<file path="src/rtl/pi_spi_rx_pkg.sv">
// Shared types and helpers for the Pi SPI sample receiver.
// Holds FSM state enum, widths and sign-magnitude conversion.
package fx_spi_pkg;

  typedef enum logic [1:0] {
    WAIT_IDLE,
    IDLE,
    ACTIVE,
    OVERRUN
  } rx_state_t;

  localparam int SAMPLE_W = 12;
  localparam int MAG_W    = 10;

  // 11-bit sign-magnitude frame to 12-bit two's complement.
  // Negative zero maps to 0 since -0 == 0.
  function automatic logic [11:0] sm_to_tc(
    input logic [10:0] f
  );
    logic [11:0] m;
    m = {2'b00, f[9:0]};
    return f[10] ? (~m + 12'd1) : m;
  endfunction

endpackage

</file>
<file path="src/rtl/pi_spi_rx_if.sv">
// Bundle of SPI pins and recovered-sample outputs.
// master: SPI source / consumer; slave: the receiver.
interface pi_spi_rx_if;
  import fx_spi_pkg::*;

  logic                sclk_in;
  logic                ncs_in;
  logic                sdi;
  logic [SAMPLE_W-1:0] sample;
  logic                sample_valid;
  logic                frame_err;
  logic                busy;
  logic [MAG_W-1:0]    peak_mag;

  modport master (
    output sclk_in,
    output ncs_in,
    output sdi,
    input  sample,
    input  sample_valid,
    input  frame_err,
    input  busy,
    input  peak_mag
  );

  modport slave (
    input  sclk_in,
    input  ncs_in,
    input  sdi,
    output sample,
    output sample_valid,
    output frame_err,
    output busy,
    output peak_mag
  );

endinterface

</file>
<file path="src/rtl/pi_spi_rx_sync.sv">
// N-stage synchronizer with rise/fall detect on the synced copy.
// Ports: clk, reset, d in; q, rise, fall out (N >= 2).
module spi_sync #(
  parameter int N = 2
) (
  input  logic clk,
  input  logic reset,
  input  logic d,
  output logic q,
  output logic rise,
  output logic fall
);

  logic [N-1:0] s;
  logic         prev;

  // Chain resets low so a held-low ncs is never
  // mistaken for a fresh frame start after reset.
  always_ff @(posedge clk or posedge reset) begin
    if (reset) begin
      s    <= '0;
      prev <= 1'b0;
    end else begin
      s    <= {s[N-2:0], d};
      prev <= s[N-1];
    end
  end

  assign q    = s[N-1];
  assign rise = s[N-1] & ~prev;
  assign fall = ~s[N-1] & prev;

endmodule

</file>
<file path="src/rtl/pi_spi_rx.sv">
// SPI slave receiver for 11-bit sign-magnitude sample frames.
// Ports: clk, reset, bus (pi_spi_rx_if.slave). Option: PEAK_HOLD_EN.
module pi_spi_rx
  import fx_spi_pkg::*;
#(
  parameter int FRAME_BITS  = 11,
  parameter int SYNC_STAGES = 2
) (
  input  logic          clk,
  input  logic          reset,
  pi_spi_rx_if.slave    bus
);

  localparam logic [3:0] FB = 4'(FRAME_BITS);

  logic sclkRise;
  logic ncsS;
  logic ncsRise;
  logic ncsFall;
  logic sdiS;
  logic unusedSclkQ;
  logic unusedSclkFall;
  logic unusedSdiRise;
  logic unusedSdiFall;

  spi_sync #(.N(SYNC_STAGES)) uSclk (
    .clk  (clk),
    .reset(reset),
    .d    (bus.sclk_in),
    .q    (unusedSclkQ),
    .rise (sclkRise),
    .fall (unusedSclkFall)
  );

  spi_sync #(.N(SYNC_STAGES)) uNcs (
    .clk  (clk),
    .reset(reset),
    .d    (bus.ncs_in),
    .q    (ncsS),
    .rise (ncsRise),
    .fall (ncsFall)
  );

  spi_sync #(.N(SYNC_STAGES)) uSdi (
    .clk  (clk),
    .reset(reset),
    .d    (bus.sdi),
    .q    (sdiS),
    .rise (unusedSdiRise),
    .fall (unusedSdiFall)
  );

  rx_state_t             state;
  rx_state_t             stateNext;
  logic [FRAME_BITS-1:0] shiftQ;
  logic [FRAME_BITS-1:0] shiftNext;
  logic [3:0]            cntQ;
  logic [3:0]            cntNext;
  logic                  latch;
  logic                  err;
  logic                  overflow;
  logic [SAMPLE_W-1:0]   sampleQ;
  logic                  validQ;
  logic                  errQ;

  always_ff @(posedge clk or posedge reset) begin
    if (reset) begin
      state  <= WAIT_IDLE;
      shiftQ <= '0;
      cntQ   <= '0;
    end else begin
      state  <= stateNext;
      shiftQ <= shiftNext;
      cntQ   <= cntNext;
    end
  end

  // A same-cycle sclk rise is shifted in before
  // the ncs-rise length check sees the count.
  always_comb begin
    stateNext = state;
    shiftNext = shiftQ;
    cntNext   = cntQ;
    latch     = 1'b0;
    err       = 1'b0;
    overflow  = sclkRise && (cntQ == FB);
    unique case (state)
      WAIT_IDLE: begin
        if (ncsS) stateNext = IDLE;
      end
      IDLE: begin
        if (ncsFall) begin
          stateNext = ACTIVE;
          shiftNext = '0;
          cntNext   = '0;
        end
      end
      ACTIVE: begin
        if (overflow) begin
          stateNext = OVERRUN;
        end else if (sclkRise) begin
          shiftNext = {shiftQ[FRAME_BITS-2:0], sdiS};
          cntNext   = cntQ + 4'd1;
        end
        if (ncsRise) begin
          stateNext = IDLE;
          if (!overflow && cntNext == FB) latch = 1'b1;
          else                             err   = 1'b1;
        end
      end
      OVERRUN: begin
        if (ncsRise) begin
          stateNext = IDLE;
          err       = 1'b1;
        end
      end
      default: stateNext = WAIT_IDLE;
    endcase
  end

  always_ff @(posedge clk or posedge reset) begin
    if (reset) begin
      sampleQ <= '0;
      validQ  <= 1'b0;
      errQ    <= 1'b0;
    end else begin
      validQ <= latch;
      errQ   <= err;
      if (latch) sampleQ <= sm_to_tc(shiftNext[10:0]);
    end
  end

  assign bus.sample       = sampleQ;
  assign bus.sample_valid = validQ;
  assign bus.frame_err    = errQ;
  assign bus.busy         = (state == ACTIVE) ||
                            (state == OVERRUN);

`ifdef PEAK_HOLD_EN
  logic [MAG_W-1:0] peakQ;

  always_ff @(posedge clk or posedge reset) begin
    if (reset) begin
      peakQ <= '0;
    end else if (latch && shiftNext[9:0] > peakQ) begin
      peakQ <= shiftNext[9:0];
    end
  end

  assign bus.peak_mag = peakQ;
`else
  assign bus.peak_mag = '0;
`endif

endmodule
</file>
<file path="src/flat_wrapper.sv">
// flat-port wrapper written by rule: the top's interface ports become plain ports
module pi_spi_rx_flat import fx_spi_pkg::*;
#(
  parameter int FRAME_BITS  = 11,
  parameter int SYNC_STAGES = 2
)
  (clk, reset, bus_sclk_in, bus_ncs_in, bus_sdi, bus_sample, bus_sample_valid, bus_frame_err, bus_busy, bus_peak_mag);
  pi_spi_rx_if bus_i ();
  input  logic clk;
  input  logic reset;
  input wire logic [$bits(bus_i.sclk_in)-1:0] bus_sclk_in;
  input wire logic [$bits(bus_i.ncs_in)-1:0] bus_ncs_in;
  input wire logic [$bits(bus_i.sdi)-1:0] bus_sdi;
  output wire logic [$bits(bus_i.sample)-1:0] bus_sample;
  output wire logic [$bits(bus_i.sample_valid)-1:0] bus_sample_valid;
  output wire logic [$bits(bus_i.frame_err)-1:0] bus_frame_err;
  output wire logic [$bits(bus_i.busy)-1:0] bus_busy;
  output wire logic [$bits(bus_i.peak_mag)-1:0] bus_peak_mag;
  assign bus_i.sclk_in = bus_sclk_in;
  assign bus_i.ncs_in = bus_ncs_in;
  assign bus_i.sdi = bus_sdi;
  assign bus_sample = bus_i.sample;
  assign bus_sample_valid = bus_i.sample_valid;
  assign bus_frame_err = bus_i.frame_err;
  assign bus_busy = bus_i.busy;
  assign bus_peak_mag = bus_i.peak_mag;
  pi_spi_rx #(.FRAME_BITS(FRAME_BITS), .SYNC_STAGES(SYNC_STAGES)) u_core (.clk(clk), .reset(reset), .bus(bus_i));
endmodule
</file>
<file path="config.mk">
export PLATFORM = asap7
export DESIGN_NAME = pi_spi_rx_flat
export DESIGN_NICKNAME = d
export VERILOG_FILES = /design/src/rtl/pi_spi_rx_pkg.sv /design/src/rtl/pi_spi_rx_if.sv /design/src/rtl/pi_spi_rx_sync.sv /design/src/rtl/pi_spi_rx.sv /design/src/flat_wrapper.sv
export SDC_FILE = /design/constraint.sdc
export NUM_CORES = 1
export LEC_CHECK = 0
export ABC_AREA = 1
export BUFFER_PORTS_ARGS = -buffer_cell BUFx2_ASAP7_75t_R
export CELL_PAD_IN_SITES_DETAIL_PLACEMENT = 1
export CELL_PAD_IN_SITES_GLOBAL_PLACEMENT = 1
export CORE_MARGIN = 2
export CORE_UTILIZATION = 45
export CORNER = TC
export DETAILED_ROUTE_END_ITERATION = 7
export GPL_TIMING_DRIVEN = 0
export PLACE_DENSITY = 0.91
export SLEW_MARGIN = 40
export SYNTH_ARGS = -nofsm -noshare
export SYNTH_HDL_FRONTEND = slang
export SYNTH_SLANG_ARGS = --single-unit
</file>
<file path="constraint.sdc">
# times in ps, capacitances in fF
create_clock -name clk -period 660 [get_ports clk]
set_input_delay 132 -clock clk [delete_from_list [all_inputs] [get_ports clk]]
set_output_delay 132 -clock clk [all_outputs]
set_load 5 [all_outputs]
</file>
==> results_dict.tcl, run 1 <==
set metrics [dict create \
    postCtsSetupRepairBufs 0 \
    hold_class "reg2reg" \
    max-vdd-ir-drop_mv 1.63 \
    rrSetupSlack_ps 248 \
    synth_seq_cells 38 \
    power.density_nw_per_um2 6650 \
    cts.sinks 38 \
    place_ws_ps 252 \
    fin_area_sq_um 39.4 \
    slew_headroom 0.642 \
    grt_pass1_wl_mm 1.05 \
    cts_hold_buf 0 \
    synth_area_leaders "DFFASRHQNx1, AOI21x1, NAND2x1" \
    cts_tree "done" \
    grtUsagem4 0.0145 \
    grt_max_degree 15 \
    path_cells "INVx6 > NAND2x2 > AOI21x1 > INVx5 > NAND2x2 > AOI21x1 > AOI21x1 > NOR2x2 > NAND3x1 > OAI21x1 > OAI21x1" \
    yosysWarnings 1 \
    io_pins 30 \
    area_delta_synth_final_pct 19.2 \
    fmax_ghz 2.43 \
    core_area_sq_um 71.0 \
    worstMarginPinSlew_ps 114 \
    drv_cap 0 \
    port_buffers 19 \
    hold_violations 0 \
    num_rows 31 \
    seqPwrFrac 0.285 \
    clkTransAtPathRegs_ps 35 \
    yosysMostFrequentCell "INVx1" \
    power_mw 0.262 \
    cp_max_fo 10 \
    drtAntennaViolNets 0 \
    p_leak_nw 27.3 \
    n_antenna_cell 0 \
    wire_per_inst_um 1.66 \
    totalWireLength_um 636 \
    cts_buffer_depth 2 \
    placed_cell_area_sq_um 38.5 \
    m3_usage 0.111 \
    rsz0062_at_grt "false" \
    cts.repair.resized 0 \
    vias 2176 \
    switching_power_mw 0.126 \
    dp_hpwl_um 519 \
    critPathTopFamily "compound AO/OA/AOI/OAI gates" \
    max_stage_delay_ps 84 \
    setup_violations 0 \
    htreeDepth 2 \
    ys_types 29 \
    crit_type "reg2reg" \
    cts-root-buf "BUFx2" \
    grt_usage 0.0498 \
    switching_share 0.482 \
    worst-path-buf-inv 2 \
    grt_overflow 0 \
    netlist.area_leader.share 0.436 \
    cp-start-kind "flip-flop" \
    synth_commonest_cells "INVx1, DFFASRHQNx1, AOI21x1, NAND2x1, OAI21x1" \
    pwr-share-comb 0.550 \
    drc 0 \
    async_reset_ff_frac 1.00 \
    outcome "complete, no violations" \
    slew_viol_final 0 \
    seq_area_frac_synth 0.436 \
    vias_per_cell 5.70 \
    end_kind "flip-flop" \
    fin_crit_sh 0.624 \
    clock_latency_ps 54 \
    crit_top_cell "AOI21x1" \
    drive_gt1_frac 0.250 \
    syn-instance-count 245 \
    grt_util_m2 0.0970 \
    first_pass_iters 3 \
    grt_busiest_layer "M3" \
    syn_area_per_cell_sq_um 0.135 \
    grt_pass1_vias 2240 \
    critical_path_arrival_ps 447 \
    die_x_um 12.6 \
    synth_area_sq_um 33.0 \
    fillers 534 \
    dieArea_sq_um 158 \
    slowest_stage "DFFASRHQNx1" \
    fin_setup_tns_ps 0 \
    yosys.area.top_type "DFFASRHQNx1" \
    p_clk_frac 0.165 \
    initial_core_util 0.465 \
    numCtsBuffers 5 \
    cp.required_ps 695 \
    min_period_ps 412 \
    worst_slack_ps 248 \
    p_int_mw 0.136 \
    gp_routability_congestion 0.540 \
    drt-initial-drc-count 56 \
    layout.nets 324 \
    clock_skew_ps 6.38 \
    ys.flop_type "DFFASRHQNx1" \
    chipHeight_um 12.6 \
]
-- layout make-up --
| cell class | count | area [sq um] | area share |
|---|---|---|---|
| Sequential cell | 38 | 14.4 | 0.366 |
| Inverter | 51 | 2.46 | 0.0626 |
| Timing Repair Buffer | 21 | 1.68 | 0.0426 |
| Tie cell | 48 | 2.10 | 0.0534 |
| Tap cell | 62 | 1.81 | 0.0459 |
| Multi-Input combinational cell | 138 | 14.8 | 0.377 |
| Buffer | 16 | 1.24 | 0.0315 |
| Clock buffer | 8 | 0.816 | 0.0207 |
-- path summary, 6_finish.rpt --
kind,from,endpoint,cells after the start
max,u_core.uSclk.s[1],u_core.bus.sample[11],11
min,u_core.uNcs.s[0],u_core.uNcs.s[1],1
max reg2reg,u_core.uSclk.s[1],u_core.bus.sample[11],11
min reg2reg,u_core.uNcs.s[0],u_core.uNcs.s[1],1
max in group asynchronous,reset,u_core.uSclk.prev,3
min in group asynchronous,reset,u_core.bus.sample_valid,2
-- cells by family (layout without fill, tap and decap cells) --
| kind of cell | Yosys count | in the layout | synth area share |
|---|---|---|---|
| other | 2 | 48 | 0.00265 |
| DFF | 38 | 38 | 0.436 |
| and+or+nand+nor | 70 | 70 | 0.206 |
| buffers and inverters | 67 | 96 | 0.112 |
| xor gates and xnor gates | 9 | 9 | 0.0446 |
| AOI/OAI and AO/OA | 59 | 59 | 0.199 |
-- through the flow --
step / hold WS, ps / utilization / std cells
after detailed placement: 47.3 / 0.543 / 374
after global placement: 46.7 / 0.539 / 372
final: 45.0 / 0.555 / 382
after global routing: 46.9 / 0.555 / 382
after floorplan: 46.6 / - / 291
after CTS: 45.0 / 0.555 / 382
-- routing by layer --
| metal | up-vias | wire [um] |
|---|---|---|
| M1 | 855 | - |
| M2 | 1208 | 237 |
| M3 | 80 | 338 |
| M4 | 33 | 36 |
| M5 | 0 | 23 |
| M6 | 0 | 0 |
| M7 | - | 0 |
-- registers in the layout (all words and copies together), names as in the netlist, 2 cells and up --
signal / count
u_core.cntQ: 4
u_core.shiftQ: 11
u_core.uNcs.s: 2
u_core.uSdi.s: 2
u_core.uSclk.s: 2
u_core.state: 2
u_core.bus.sample: 11
-- cells in the final DEF, fill, tap and decap left out, types with 2 or more instances in the layout --
cell / instances
AO21x2: 2
BUFx6f: 2
AO21x1: 10
XOR2x1: 2
BUFx3: 2
DFFASRHQNx1: 38
TIEHIx1: 38
TIELOx1: 10
NAND3x1: 3
INVx2: 7
AND3x1: 11
AOI21x1: 25
NOR2x2: 2
OR3x1: 2
AND2x2: 10
AO32x1: 6
INVx1: 42
NOR2x1: 13
XOR2x2: 7
BUFx2: 38
NAND2x1: 23
NAND2x2: 4
OAI21x1: 14
-- power groups by stage --
| stage | clock [mW] | sequential [mW] | combinational [mW] |
|---|---|---|---|
| finish | 0.0432 | 0.0746 | 0.144 |
| global route | 0.0454 | 0.0753 | 0.152 |
| CTS | 0.0438 | 0.0747 | 0.145 |
| detailed placement | 0 | 0.0765 | 0.144 |
| global placement | 0 | 0.0761 | 0.141 |
| floorplan | 0 | 0.0753 | 0.127 |
Power figures use the tool's default switching activity.
==> run 2, diff against run 1 <==
ABC_AREA = 0   (was 1)
clock period = 380 ps   (was 660 ps; I/O delays follow)
==> results_dict.tcl, run 2 <==
set metrics [dict create \
    drt-initial-drc-count 77 \
    dieArea_sq_um 152 \
    drtAntennaViolNets 0 \
    synth_xor_area_frac 0.0387 \
    slew_headroom 0.805 \
    slowest_stage "DFFASRHQNx1" \
    crit_top_cell "OR4x2" \
    yosys.area.top_type "DFFASRHQNx1" \
    hold_violations 0 \
    layout_commonest_cell "BUFx2" \
    totalWireLength_um 583 \
    vias 2123 \
    layout.nets 300 \
    ys_types 41 \
    cp_max_fo 10 \
    grt_max_degree 18 \
    n_antenna_cell 0 \
    fin_setup_tns_ps 0 \
    cts-root-buf "BUFx2" \
    vias_per_cell 5.98 \
    num_rows 30 \
    p_leak_nw 29.6 \
    cts_hold_buf 0 \
    synth_area_sq_um 31.3 \
    synth_area_leaders "DFFASRHQNx1, BUFx2, INVx1" \
    max_stage_delay_ps 81 \
    rsz0062_at_grt "false" \
    synth_fa_ha_area_frac 0 \
    final_cells 355 \
    drc 0 \
    max-vdd-ir-drop_mv 1.37 \
    yosysWarnings 1 \
    synth-simple-area-share 0.167 \
    netlist.area_leader.share 0.461 \
    first_pass_iters 4 \
    placedCellCount 348 \
    drive_gt1_frac 0.336 \
    fmax_ghz 2.94 \
    clock_latency_ps 53 \
    cts_tree "done" \
    worst-path-buf-inv 2 \
    utilization 0.558 \
    power.density_nw_per_um2 5500 \
    worstMarginPinSlew_ps 62.5 \
    cp-start-kind "flip-flop" \
    holdPathStages 1 \
    port_buffers 19 \
    syn_area_per_cell_sq_um 0.142 \
    syn-instance-count 221 \
    holdWs_ps 20.4 \
    hold_class "in2reg" \
    grt_overflow 0 \
    async_reset_ff_frac 1.00 \
    critical_path_arrival_ps 377 \
    synth_seq_cells 38 \
    htreeDepth 2 \
    numCtsBuffers 5 \
    cp.depth 8 \
    clkTransAtPathRegs_ps 31 \
    io_pins 30 \
    area_delta_synth_final_pct 19.4 \
    setup_violations 0 \
    cts_buffer_depth 2 \
    path_cells "INVx3 > OR4x2 > BUFx6f > AO32x1 > AO21x2 > NOR3x1 > OR4x2 > AND3x2" \
    synth_commonest_cells "DFFASRHQNx1, INVx1, BUFx2, AO21x1, AO32x1" \
    synth_compound_area_frac 0.208 \
    dp_hpwl_um 467 \
    ys.flop_type "DFFASRHQNx1" \
    cts.repair.resized 0 \
    layout.cells.most_common_list "BUFx2, DFFASRHQNx1, TIEHIx1, INVx1, AO21x1" \
    core_area_sq_um 66.9 \
    crit_start "u_core.cntQ[2]" \
    seq_area_frac_synth 0.461 \
    reg2reg_from "u_core.cntQ[2]" \
    die_x_um 12.3 \
    clock_skew_ps 5.09 \
    initial_core_util 0.467 \
    grt_pass1_vias 2023 \
    end_kind "flip-flop" \
    gp_routability_congestion 0.551 \
    reg2reg_depth 8 \
    chipHeight_um 12.3 \
    postCtsSetupRepairBufs 0 \
    drv_cap 0 \
    grt_usage 0.0481 \
    crit_type "reg2reg" \
    fin_crit_sh 0.895 \
    slew_viol_final 0 \
    holdCritStartpoint "bus_ncs_in" \
    grt_pass1_wl_um 950 \
    power_mw 0.205 \
    cp.required_ps 417 \
    synth_comb_area_leader "compound AO/OA/AOI/OAI gates" \
    min_period_ps 340 \
    fillers 494 \
    yosysMostFrequentCell "DFFASRHQNx1" \
    wire_per_inst_um 1.64 \
    critPathTopFamily "simple AND/OR/NAND/NOR gates" \
    cts.sinks 38 \
    outcome "complete, no violations" \
]
-- run 2: power by group --
part,total (mW),internal (mW),switching (mW)
clock,0.0549,0.0186,0.0363
sequential,0.0879,0.0820,0.00597
combinational,0.0624,0.0253,0.0371
total,0.205,0.126,0.0794
-- run 2: cell type report --
cell class	count	area (sq um)	share of cell area
inverter	39	1.91	0.0511
tap	60	1.75	0.0468
buffer	24	1.92	0.0515
clock buffer	7	0.510	0.0137
tie	48	2.10	0.0562
timing repair buffer	21	1.79	0.0480
sequential	38	14.4	0.386
multi-input combinational	118	13.0	0.347
-- run 2: path summary, 6_finish.rpt --
check / end / slack (ps)
min in group asynchronous: u_core.bus.frame_err / 23
setup / recovery: u_core.bus.sample[9] / 40
setup reg to reg: u_core.bus.sample[9] / 40
hold reg to reg: u_core.uSclk.s[1] / 47
max in group asynchronous: u_core.shiftQ[6] / 273
hold / removal: u_core.uNcs.s[0] / 20
-- run 2: worst reg2reg max path: stages (launching register included) --
cell and delay [ps]:
DFFASRHQNx1 81, INVx3 16, OR4x2 62, BUFx6f 30
AO32x1 33, AO21x2 30, NOR3x1 23, OR4x2 25
AND3x2 27
-- run 2: cell families (layout without fill, tap and decap cells) --
logic type	Yosys count	in the layout
flops	38	38
xor+xnor	7	7
other cells	2	48
simple gates	55	55
compound gates	56	56
buf+inv	63	91
-- run 2: metrics by stage --
| step | worst slack, ps | cell area, sq um |
|---|---|---|
| after detailed placement | 45.6 | 36.8 |
| after CTS | 39.5 | 37.4 |
| after floorplan | 58.7 | 33.3 |
| after global placement | 47.2 | 36.4 |
| final | 39.9 | 37.4 |
| after global routing | 26.8 | 37.4 |
-- run 2: per-layer routing --
metal / track usage / routed length [um] / vias up
M7: 0 / 0 / -
M6: 0 / 0 / 0
M5: 0.0119 / 18 / 0
M4: 0.0226 / 55 / 22
M3: 0.100 / 293 / 95
M2: 0.0989 / 216 / 1189
M1: - / - / 817
==> run 3, diff against run 2 <==
PLACE_DENSITY = 0.86   (was 0.91)
clock period = 360 ps   (was 380 ps; I/O delays follow)
==> results_dict.tcl, run 3 (synthesized netlist as in run 2, its figures left out) <==
set metrics [dict create \
    grt_pass1_vias 2034 \
    htreeDepth 2 \
    p_leak_nw 29.8 \
    cts.repair.resized 0 \
    cp_max_fo 10 \
    dieArea_sq_um 152 \
    rrSetupSlack_ps 19 \
    drv_cap 0 \
    first_pass_iters 4 \
    num_rows 30 \
    totalWireLength_um 586 \
    cts-root-buf "BUFx2" \
    hold_class "in2reg" \
    critical_path_arrival_ps 378 \
    layout.nets 300 \
    numCtsBuffers 5 \
    power.density_nw_per_um2 5880 \
    layout_commonest_cell "BUFx2" \
    cp.required_ps 397 \
    cts_tree "done" \
    worstHoldEndpoint "u_core.uNcs.s[0]" \
    clock_skew_ps 4.98 \
    slew_viol_final 0 \
    drtAntennaViolNets 0 \
    io_pins 30 \
    end_kind "flip-flop" \
    n_antenna_cell 0 \
    clock_latency_ps 53 \
    hold_violations 0 \
    grt_max_degree 18 \
    clkTransAtPathRegs_ps 32 \
    rr_endpoint "u_core.bus.sample[9]" \
    area_delta_synth_final_pct 19.6 \
    rsz0062_at_grt "false" \
    drt-initial-drc-count 71 \
    grt_pass1_wl_um 962 \
    layout.cells.most_common_list "BUFx2, DFFASRHQNx1, TIEHIx1, INVx1, AO21x1" \
    postCtsSetupRepairBufs 0 \
    reg2reg_depth 8 \
    dp_hpwl_um 492 \
    fmax_ghz 2.93 \
    wire_per_inst_um 1.66 \
    vias_per_cell 6.01 \
    cts_buffer_depth 2 \
    port_buffers 19 \
    vias 2129 \
    crit_type "reg2reg" \
    drive_gt1_frac 0.333 \
    outcome "complete, no violations" \
    reg2reg_from "u_core.cntQ[2]" \
    cp-start-kind "flip-flop" \
    max-vdd-ir-drop_mv 2.27 \
    initial_core_util 0.467 \
    cts_hold_buf 0 \
    fin_area_sq_um 37.4 \
    grt_usage 0.0488 \
    grt_overflow 0 \
    holdPathStages 1 \
    placed_cell_area_sq_um 36.9 \
    die_x_um 12.3 \
    min_period_ps 341 \
    worst_slack_ps 18.5 \
    gp_routability_congestion 0.547 \
    worstMarginPinSlew_ps 61.8 \
    setup_violations 0 \
    fin_crit_sh 0.948 \
    place_ws_ps 23.4 \
    slew_headroom 0.807 \
    cts.sinks 38 \
    holdCritStartpoint "bus_ncs_in" \
    drc 0 \
    fin_setup_tns_ps 0 \
    core_area_sq_um 66.9 \
    chipHeight_um 12.3 \
]
==> run 3: final cells by class <==
class	instances	area (sq um)
Tie cell	48	2.10
Clock buffer	6	0.539
Timing Repair Buffer	21	1.82
Fill cell	496	29.5
Tap cell	60	1.75
Sequential cell	38	14.4
Inverter	39	1.91
Buffer	24	1.92
Multi-Input combinational cell	118	13.0
==> run 3: how the worst max path moves through the flow <==
stage                     slack, ps                   end             from
after floorplan                  39  u_core.bus.sample[9]  u_core.state[1]
after global placement           26  u_core.bus.sample[9]   u_core.cntQ[2]
after detailed placement         23  u_core.bus.sample[9]   u_core.cntQ[2]
after CTS                        19  u_core.bus.sample[9]   u_core.cntQ[2]
after global routing              9  u_core.bus.sample[9]   u_core.cntQ[2]
final                            19  u_core.bus.sample[9]   u_core.cntQ[2]
==> run 3: layer usage <==
layer	global-route usage	up-vias	wire, um
M5	0.0135	0	18
M6	0	0	0
M2	0.0954	1188	201
M1	-	814	-
M4	0.0197	21	55
M3	0.107	106	310
M7	0	-	0
==> run 3: power by group <==
part	internal [mW]	switching, mW	leakage [nW]
Sequential	0.0865	0.00617	5.79
Clock	0.0236	0.0376	0.580
Combinational	0.0268	0.0394	23.4
Total	0.137	0.0832	29.8
==> run 3: worst max-delay path, cell delays in order (launching register included) <==
cell	delay [ps]
DFFASRHQNx1	81
INVx3	15
OR4x2	62
BUFx6f	29
AO32x1	32
AO21x2	30
NOR3x1	23
OR4x2	25
AND3x2	27
==> run 3: stage by stage <==
| step | instances | hold WS (ps) | total power [mW] | utilization |
|---|---|---|---|---|
| floorplan | 267 | 46.6 | 0.152 | - |
| global placement | 346 | 46.8 | 0.159 | 0.544 |
| detailed placement | 348 | 47.7 | 0.162 | 0.551 |
| CTS | 354 | 14.5 | 0.221 | 0.559 |
| global route | 354 | 11.0 | 0.228 | 0.559 |
| finish | 354 | 15.0 | 0.220 | 0.559 |
